$ cat src/rtl/varredura_matriz.sv
// Column-scan controller for a 7x5 LED matrix: snapshots five column patterns per
// frame and lights one column at a time, with an all-off gap between columns.
module varredura_matriz #(
    parameter int DIV   = 4,
    parameter int BLANK = 1
) (
    input  logic       clk,
    input  logic       rst,
    input  logic       en,
    input  logic [6:0] col0,
    input  logic [6:0] col1,
    input  logic [6:0] col2,
    input  logic [6:0] col3,
    input  logic [6:0] col4,
    output logic [2:0] sel,
    output logic [4:0] col_n,
    output logic [6:0] lin,
    output logic       frame_done
);

    localparam logic [15:0] DIV_LAST   = 16'(DIV - 1);
    localparam logic [15:0] BLANK_LAST = 16'(BLANK - 1);

    typedef enum logic [1:0] {
        ST_IDLE,
        ST_LOAD,
        ST_SHOW,
        ST_BLANK
    } state_t;

    state_t      state_reg, state_next;
    logic [15:0] cnt_reg, cnt_next;
    logic [2:0]  idx_reg, idx_next;
    logic        load;

    logic [6:0]  col_in [5];
    logic [6:0]  shadow_reg [5];

    logic [2:0]  sel_reg, sel_next;
    logic [4:0]  col_n_reg, col_n_next;
    logic [6:0]  lin_reg, lin_next;
    logic        frame_done_reg, frame_done_next;
    logic        show_next;

    assign col_in[0] = col0;
    assign col_in[1] = col1;
    assign col_in[2] = col2;
    assign col_in[3] = col3;
    assign col_in[4] = col4;

    always_comb begin
        state_next      = state_reg;
        cnt_next        = 16'(cnt_reg + 16'd1);
        idx_next        = idx_reg;
        load            = 1'b0;
        frame_done_next = 1'b0;
        case (state_reg)
            ST_IDLE: begin
                cnt_next = '0;
                if (en) state_next = ST_LOAD;
            end
            ST_LOAD: begin
                load       = 1'b1;
                idx_next   = '0;
                cnt_next   = '0;
                state_next = ST_SHOW;
            end
            ST_SHOW: begin
                if (cnt_reg == DIV_LAST) begin
                    cnt_next   = '0;
                    state_next = ST_BLANK;
                end
            end
            ST_BLANK: begin
                if (cnt_reg == BLANK_LAST) begin
                    cnt_next = '0;
                    if (idx_reg == 3'd4) begin
                        // en is only honoured here and in IDLE, so a frame always completes
                        frame_done_next = 1'b1;
                        state_next      = en ? ST_LOAD : ST_IDLE;
                    end else begin
                        idx_next   = 3'(idx_reg + 3'd1);
                        state_next = ST_SHOW;
                    end
                end
            end
            default: state_next = ST_IDLE;
        endcase
    end

    // Output registers are loaded from next-state values so they line up with the state.
    always_comb begin
        show_next = (state_next == ST_SHOW);
        sel_next  = (state_next == ST_SHOW || state_next == ST_BLANK) ? idx_next : 3'd0;
        lin_next  = '0;
        if (show_next) lin_next = load ? col_in[0] : shadow_reg[idx_next];
    end

    for (genvar gi = 0; gi < 5; gi++) begin : g_col_drv
        assign col_n_next[gi] = ~(show_next && (idx_next == 3'(gi)));
    end

    always_ff @(posedge clk) begin
        if (rst) begin
            state_reg      <= ST_IDLE;
            cnt_reg        <= '0;
            idx_reg        <= '0;
            sel_reg        <= '0;
            col_n_reg      <= 5'b11111;
            lin_reg        <= '0;
            frame_done_reg <= 1'b0;
            for (int i = 0; i < 5; i++) shadow_reg[i] <= '0;
        end else begin
            state_reg      <= state_next;
            cnt_reg        <= cnt_next;
            idx_reg        <= idx_next;
            sel_reg        <= sel_next;
            col_n_reg      <= col_n_next;
            lin_reg        <= lin_next;
            frame_done_reg <= frame_done_next;
            if (load) begin
                for (int i = 0; i < 5; i++) shadow_reg[i] <= col_in[i];
            end
        end
    end

    assign sel        = sel_reg;
    assign col_n      = col_n_reg;
    assign lin        = lin_reg;
    assign frame_done = frame_done_reg;

endmodule

$ cat config.mk
export PLATFORM = asap7
export DESIGN_NAME = varredura_matriz
export DESIGN_NICKNAME = d
export VERILOG_FILES = /design/src/rtl/varredura_matriz.sv
export SDC_FILE = /design/constraint.sdc
export NUM_CORES = 1
export LEC_CHECK = 0
export BUFFER_PORTS_ARGS = -buffer_cell BUFx2_ASAP7_75t_R
export CAP_MARGIN = 10
export CORE_MARGIN = 2
export CORE_UTILIZATION = 30
export CORNER = TC
export DETAILED_ROUTE_END_ITERATION = 8
export HOLD_SLACK_MARGIN = 15.0
export MAX_ROUTING_LAYER = M5
export RECOVER_POWER = 25
export SYNTH_ARGS = -nofsm -noshare
export SYNTH_HDL_FRONTEND = slang
export SYNTH_SLANG_ARGS = --single-unit
$ cat constraint.sdc
# times in ps, capacitances in fF
create_clock -name clk -period 500 [get_ports clk]
set_clock_uncertainty 5 [all_clocks]
set_input_delay 25 -clock clk [delete_from_list [all_inputs] [get_ports clk]]
set_output_delay 25 -clock clk [all_outputs]
set_load 3 [all_outputs]
==> results of run 1 <==
metrics by stage:
stage	cell area, µm²	total power, µW	utilization [%]	hold WS, ps	worst slack [ps]
finish	62.1	404	39.2	16.9	115
global route	62.1	414	39.2	15.0	103
CTS	62.0	406	39.2	15.8	117
detailed placement	54.5	240	34.4	47.5	115
global placement	54.5	240	34.4	47.9	122
floorplan	49.5	231	-	39.4	135
cells in the mapped netlist:
cell type	n
DFFHQNx1	72
NAND2x1	46
OA211x2	37
INVx1	36
AND2x2	28
BUFx2	22
OR3x1	16
AND3x1	15
AOI221x1	14
AO21x1	9
OA21x2	8
OA31x2	8
OR4x1	8
AND4x1	5
OR2x2	5
NOR2x1	4
XOR2x2	4
OAI21x1	3
AND3x2	2
AND5x1	2
AO211x2	2
AO32x1	2
OR5x1	2
AND2x4	1
AND4x2	1
AOI22x1	1
BUFx6f	1
NAND3x1	1
OR4x2	1
OR5x2	1
XNOR2x2	1
layer usage:
metal  routed length [µm]  track usage (%)  share of wire (%)  vias to the layer above
M1                      -                -                  -                     1485
M2                    442             10.5                 42                     1964
M3                    486             8.37                 46                      179
M4                     73             1.20                6.9                       46
M5                     61             2.52                5.7                        0
M6                      0                -                  0                        0
M7                      0                -                  0                        -
worst paths after layout:
path	end	slack (ps)	cells after the start
worst min register to register	cnt_reg[4]	64	2
worst max register to register	lin[5]	115	5
worst min-delay path	state_reg[0]	17	5
worst max-delay path	lin[5]	115	5
kinds of logic (layout without fill, tap and decap cells):
kind of cell,Yosys count,in the layout
buffers and inverters,59,176
flip-flops,72,72
AND/OR/NAND/NOR,138,138
AO/OA/AOI/OAI,84,84
XOR/XNOR,5,5
repair_timing:
action | in CTS | in global routing
hold buffers | 68 | 1
endpoints found under the hold margin | 48 | 1
endpoints found under the setup margin | 0 | 0
critical path, stage by stage, from the launching register on:
cell	delay [ps]
DFFHQNx1	101
INVx1	53
OA211x2	57
OR3x1	83
AOI221x1	33
OA31x2	37
area by class of cell:
| type | instances | share of cell area [%] |
|---|---|---|
| Clock buffer | 15 | 3.99 |
| Clock inverter | 1 | 0.117 |
| Inverter | 36 | 2.54 |
| Multi-Input combinational cell | 227 | 40.5 |
| Sequential cell | 72 | 33.8 |
| Tap cell | 92 | 4.32 |
| Timing Repair Buffer | 124 | 14.7 |
power breakdown:
part | total (µW) | internal (µW) | switching [µW]
Combinational | 55.1 | 30.7 | 24.4
Clock | 161 | 99.6 | 61.8
Sequential | 187 | 181 | 6.58
==> qor_table.md, run 1 <==
| Step | Quantity | This run |
|---|---|---|
| setup path | Launch point of the worst path | state_reg[1] |
| finish | Commonest cells after routing, fill and taps aside | BUFx2, DFFHQNx1, NAND2x1, OA211x2, INVx1 |
| synth | Average instance area after synthesis | 0.138 µm² |
| min path | Class of the tightest hold or removal check | in2reg |
| die | Ports | 54 |
| global routing | Total track usage | 5.99% |
| finish | Ant. Diodes | 0 |
| run status | Status | complete, no violations |
| synth | Cell count after synthesis | 358 |
| die | Die X-Extent | 16.8 µm |
| cts | Number of cells upsized or downsized after cts | 0 |
| sta | Setup TNS after final layout | 0 ps |
| synth | Xor and xnor area share after synthesis | 1.62% |
| synth | Synth cell types | 31 |
| finish | Synth-to-Final Area Change | 25.5% |
| cts | Bufs on Longest Clock Path | 2 |
| synth | Largest cells by area after synthesis | DFFHQNx1, OA211x2, NAND2x1, AOI221x1, AND2x2 |
| drt | Routed vias | 3674 |
| cts | Clock-pin slew on the worst setup and hold paths | 22 ps |
| die | Floorplan row count | 46 |
| synth | Proportion of synthesized chip area in sequential cells | 42.4% |
| sta | Peak Freq | 2600 MHz |
| synth | Post-Syn Nets | 396 |
| synth | Adder and majority cell fraction of the synthesized area | 0% |
| global routing | Final global-route overflow total | 0 |
| synth | Fraction of the mapped netlist area in compound gates | 23.7% |
| drt | Number of iterations in the first detailed-routing pass | 4 |
| power | Worst VDD drop | 1580 µV |
| setup path | Critical Path AT | 433 ps |
| placement | Final HPWL from detailed placement | 733 µm |
| global routing | Vias in the first global route | 3472 |
| run | Number of maximum-capacitance violations | 0 |
| cts | Clock root buffer | BUFx4 |
| global routing | Maximum number of pins on one net before global-route repair | 68 |
| sta | Number of max-slew violations in the final report | 0 |
| synth | Post-synthesis cell area | 49.5 µm² |
| sta | Share of the clock period used by the worst path after layout | 77.0% |
| finish | Ratio of cells with drive above 1 in the final layout | 50.3% |
| die | Initial core utilization | 31.3% |
| setup path | Launching element type of the critical path | flop |
| cts | # Post-CTS Setup Buffers | 0 |
| placement | I/O Buffers | 53 |
| setup path | Required time at the endpoint of the critical path | 547 ps |
| cts | Number of sinks driven by the clock tree | 72 |
| synth | #FFs+latches synth | 72 |
| cts | Clock tree from TritonCTS | built |
| synth | Area share of and/or/nand/nor cells after synthesis | 25.5% |
| drt | Total Routed Length | 1060 µm |
| finish | Reg area | 21.0 µm² |
| placement | RePlAce Congestion | 0.572 |
| synth | Number of synthesis warnings | 4 |
| finish | Area used by multi-input combinational logic | 25.2 µm² |
| die | Area enclosed by the die boundary | 284 µm² |
| die | Die outline height | 16.8 µm |
| finish | Leading cell type in the layout, fill and taps excluded | BUFx2 |
| sta | Total count of hold-check failures in the final report | 0 |
| die | Area of the core | 158 µm² |
| sta | Actual slew at the worst max-slew pin | 155 ps |
| drt | Routed len/inst | 1.88 µm |
| setup path | Critical Setup Path Class | reg2reg |
| cts | H-Tree Depth | 3 |
| finish | Fill cell count | 766 |
| sta | Final count of negative-setup-slack endpoints | 0 |
| setup path | Critical path capture point type | flop |
| sta | Relative slew margins | 51.5% |
| cts | Clock latency of the later-clocked register in the worst-skew pair | 64 ps |
| synth | Main combinational cell family by area after synthesis | simple AND/OR/NAND/NOR gates |
| placement | Placed instance count | 482 |
| setup path | Startpoint of the worst-slack reg-to-reg timing path | state_reg[1] |
| min path | Hold_sp | en |
| global routing | Global-route wire length before repair | 1680 µm |
| cts | Number of buffers created by CTS | 9 |
| drt | Count of unresolved DRC violations after routing | 0 |
| power | Pwr/cell area | 6510 nW/µm² |
| power | Leakage Power | 0.0559 µW |
| sta | Setup repair after global routing missed its margin | no |
| drt | Remaining antenna violation count | 0 |
| finish | Flip-flop count of the largest register after layout | 35 |
| setup path | Highest fanout seen on the critical path | 16 |
| drt | Detailed router's first-iteration violation count | 98 |
| synth | Dominant cell type by area after synthesis | DFFHQNx1 |
| synth | Share of Yosys cell area claimed by the top area cell type | 42.4% |
| finish | Number of non-filler instances in the completed layout | 567 |
| sta | Time the worst path needs with I/O delays and setup | 385 ps |
| drt | Ratio of routed vias to standard cells | 6.48 |
| finish | Final net count | 508 |
No activity file was read; power rests on OpenSTA's default activity.
==> run 2, diff against run 1 <==
- ABC_AREA: not set -> 1
- clock period: 500 -> 335 ps (I/O delays scaled with it)
==> run 2 against run 1 <==
- via count increased by 9.9%
- area after synthesis increased by 3.1%
- sequential power increased by 45%
- largest power group unchanged
==> qor_table.md, run 2 <==
| Step | Quantity | This run |
|---|---|---|
| drt | WL M2 | 499 µm |
| die | Initial core utilization | 31.0% |
| finish | Final design instance area without fill | 70.8 µm² |
| setup path | Cell with the most instances on the worst path | AOI21x1 |
| drt | Ratio of routed vias to standard cells | 5.76 |
| setup path | Launch point of the worst path | cnt_reg[0] |
| placement | I/O Buffers | 53 |
| synth | Post-Syn Nets | 434 |
| drt | Detailed router's first-iteration violation count | 50 |
| synth | Post-synthesis cell area | 51.0 µm² |
| sta | Total count of hold-check failures in the final report | 0 |
| synth | Proportion of synthesized chip area in sequential cells | 41.2% |
| setup path | Launching element type of the critical path | flop |
| placement | Final HPWL from detailed placement | 821 µm |
| synth | Synth cell count leaders | INVx1, DFFHQNx1, AOI21x1, AO22x1, NAND2x1 |
| die | Area of the core | 164 µm² |
| setup path | Master of the slowest instance on the critical path | DFFHQNx1 |
| min path | Worst hold path cell count | 5 |
| finish | Ant. Diodes | 0 |
| drt | Length of routed M3 wiring | 507 µm |
| run status | Status | complete, no violations |
| setup path | Critical Setup Path Class | reg2reg |
| placement | Total cell area at the placement stage | 58.9 µm² |
| synth | Cell count after synthesis | 396 |
| die | Die outline height | 17.0 µm |
| die | Area enclosed by the die boundary | 290 µm² |
| cts | Clock root buffer | BUFx4 |
| cts | Number of sinks driven by the clock tree | 72 |
| cts | H-Tree Depth | 3 |
| synth | Largest cells by area after synthesis | DFFHQNx1, AOI21x1, AO22x1, INVx1, OAI21x1 |
| setup path | Critical path's largest stage delay | 63 ps |
| setup path | Startpoint of the worst-slack reg-to-reg timing path | cnt_reg[0] |
| finish | Leading cell type in the layout, fill and taps excluded | BUFx2 |
| sta | Peak Freq | 3100 MHz |
| global routing | Maximum number of pins on one net before global-route repair | 36 |
| cts | Number of buffers created by CTS | 9 |
| setup path | Required time at the endpoint of the critical path | 381 ps |
| finish | Commonest cells after routing, fill and taps aside | BUFx2, INVx1, DFFHQNx1, AOI21x1, AO22x1 |
| global routing | Final global-route overflow total | 0 |
| setup path | Critical Path AT | 368 ps |
| synth | #FFs+latches synth | 72 |
| drt | WL M4 | 72 µm |
| finish | Synth-to-Final Area Change | 38.8% |
| setup path | End of the worst register-to-register path | lin[4] |
| synth | Most instantiated library cell after synthesis | INVx1 |
| drt | Routed len/inst | 1.62 µm |
| sta | Number of max-slew violations in the final report | 0 |
| global routing | Vias in the first global route | 3957 |
| sta | Share of the clock period used by the worst path after layout | 96.2% |
| cts | Clock latency of the later-clocked register in the worst-skew pair | 63 ps |
| synth | Dominant cell type by area after synthesis | DFFHQNx1 |
| power | Leakage Power | 0.0666 µW |
| sta | Setup TNS after final layout | 0 ps |
| placement | RePlAce Congestion | 0.565 |
| power | Pwr Total | 550 µW |
| global routing | Total track usage | 6.21% |
| sta | Final count of negative-setup-slack endpoints | 0 |
| power | Pwr/cell area | 7770 nW/µm² |
| setup path | CP endpoint | lin[4] |
| sta | Relative slew margins | 68.3% |
| synth | Ys flop type | DFFHQNx1 |
| setup path | Reg2Reg Depth | 12 |
| drt | Routed vias | 4038 |
| setup path | Critical path capture point type | flop |
| cts | Clock-pin slew on the worst setup and hold paths | 24 ps |
| die | Floorplan row count | 47 |
| sta | Time the worst path needs with I/O delays and setup | 322 ps |
| synth | Async S/R FF share, synth | 0% |
| run | Number of maximum-capacitance violations | 0 |
| setup path | Cell breakdown of the critical path | NAND2x1 -> NOR2x1 -> NAND2x2 -> NOR2x2 -> AOI21x1 -> NAND2x1 -> NAND2x2 -> BUFx6f -> OAI21x1 -> AOI21x1 -> OAI21x1 -> AOI21x1 |
| drt | Remaining antenna violation count | 0 |
| placement | Placed instance count | 552 |
| finish | Final net count | 640 |
| synth | Synth cell types | 24 |
| min path | Class of the tightest hold or removal check | in2reg |
| finish | Number of non-filler instances in the completed layout | 701 |
| finish | Flip-flop count of the largest register after layout | 35 |
| cts | Bufs on Longest Clock Path | 2 |
| synth | Average instance area after synthesis | 0.129 µm² |
| die | Ports | 54 |
| synth | Share of Yosys cell area claimed by the top area cell type | 41.2% |
| global routing | Global-route wire length before repair | 1790 µm |
| finish | Ratio of cells with drive above 1 in the final layout | 42.0% |
| sta | Setup repair after global routing missed its margin | yes |
| drt | Total Routed Length | 1140 µm |
| power | Worst VDD drop | 2490 µV |
| drt | Number of iterations in the first detailed-routing pass | 4 |
| die | Die X-Extent | 17.0 µm |
| drt | Highest metal layer with signal wires | M5 |
| sta | Actual slew at the worst max-slew pin | 101 ps |
| setup path | Highest fanout seen on the critical path | 8 |
| drt | Count of unresolved DRC violations after routing | 0 |
| synth | Number of synthesis warnings | 4 |
| setup path | Slack of the worst reg-to-reg path | 13 ps |
| cts | Clock tree from TritonCTS | built |
-- run 2: per-layer routing --
metal  up-vias  track usage [%]
M6           0                -
M2        2166             10.9
M5           0             2.27
M3         131             8.89
M1        1703                -
M4          38             1.28
M7           -                -
-- run 2: where the power goes --
part	internal (µW)	total (µW)	switching, µW
registers	264	271	6.24
logic	40.5	75.9	35.4
clock network	110	204	94.2
-- run 2: kinds of logic after synthesis --
kind of cell / after synthesis / synth area share (%)
buffers and inverters: 97 / 9.63
flip-flops: 72 / 41.2
AO/OA/AOI/OAI: 115 / 27.0
XOR/XNOR: 2 / 0.629
AND/OR/NAND/NOR: 110 / 21.6
-- run 2: worst min path at each step --
stage,start,end,slack (ps)
after global routing,col4[3],shadow_reg[4][3],15
after CTS,col0[1],lin[1],8
after global placement,col3[5],shadow_reg[3][5],35
final,col3[1],shadow_reg[3][1],17
after floorplan,col0[0],shadow_reg[0][0],19
after detailed placement,col2[5],shadow_reg[2][5],36
-- run 2: what timing repair did --
| action | 4_1_cts | 5_1_grt |
|---|---|---|
| endpoints found under the setup margin | 7 | 10 |
| resized for setup | 1 | 2 |
| pin swaps | 0 | 17 |
| hold buffers | 114 | 14 |
| setup buffers | 0 | 4 |
| gates cloned | 0 | 1 |
| endpoints found under the hold margin | 51 | 14 |
-- run 2: cell type report --
cell class	instances	area [µm²]
fillers	799	93.7
multi-input cells	228	25.2
flip-flops and latches	72	21.0
repair buffers	211	16.2
inverters	80	3.63
well taps	94	2.74
clock buffers	14	1.91
clock inverters	2	0.175
-- run 2: stage by stage --
stage,utilization (%),worst slack (ps),hold slack [ps]
floorplan,-,-1.26,18.8
global route,43.0,-0.414,15.1
detailed placement,35.8,-11.5,35.6
CTS,42.2,7.40,8.03
finish,43.0,12.9,16.5
global placement,35.8,-6.06,35.4
-- run 2: critical path: cells and delay by family (launching register included) --
| kind | cells | cell delay (ps) |
|---|---|---|
| flip-flops | 1 | 63 |
| AND/OR/NAND/NOR | 6 | 124 |
| AO/OA/AOI/OAI | 5 | 83 |
| buffers and inverters | 1 | 28 |
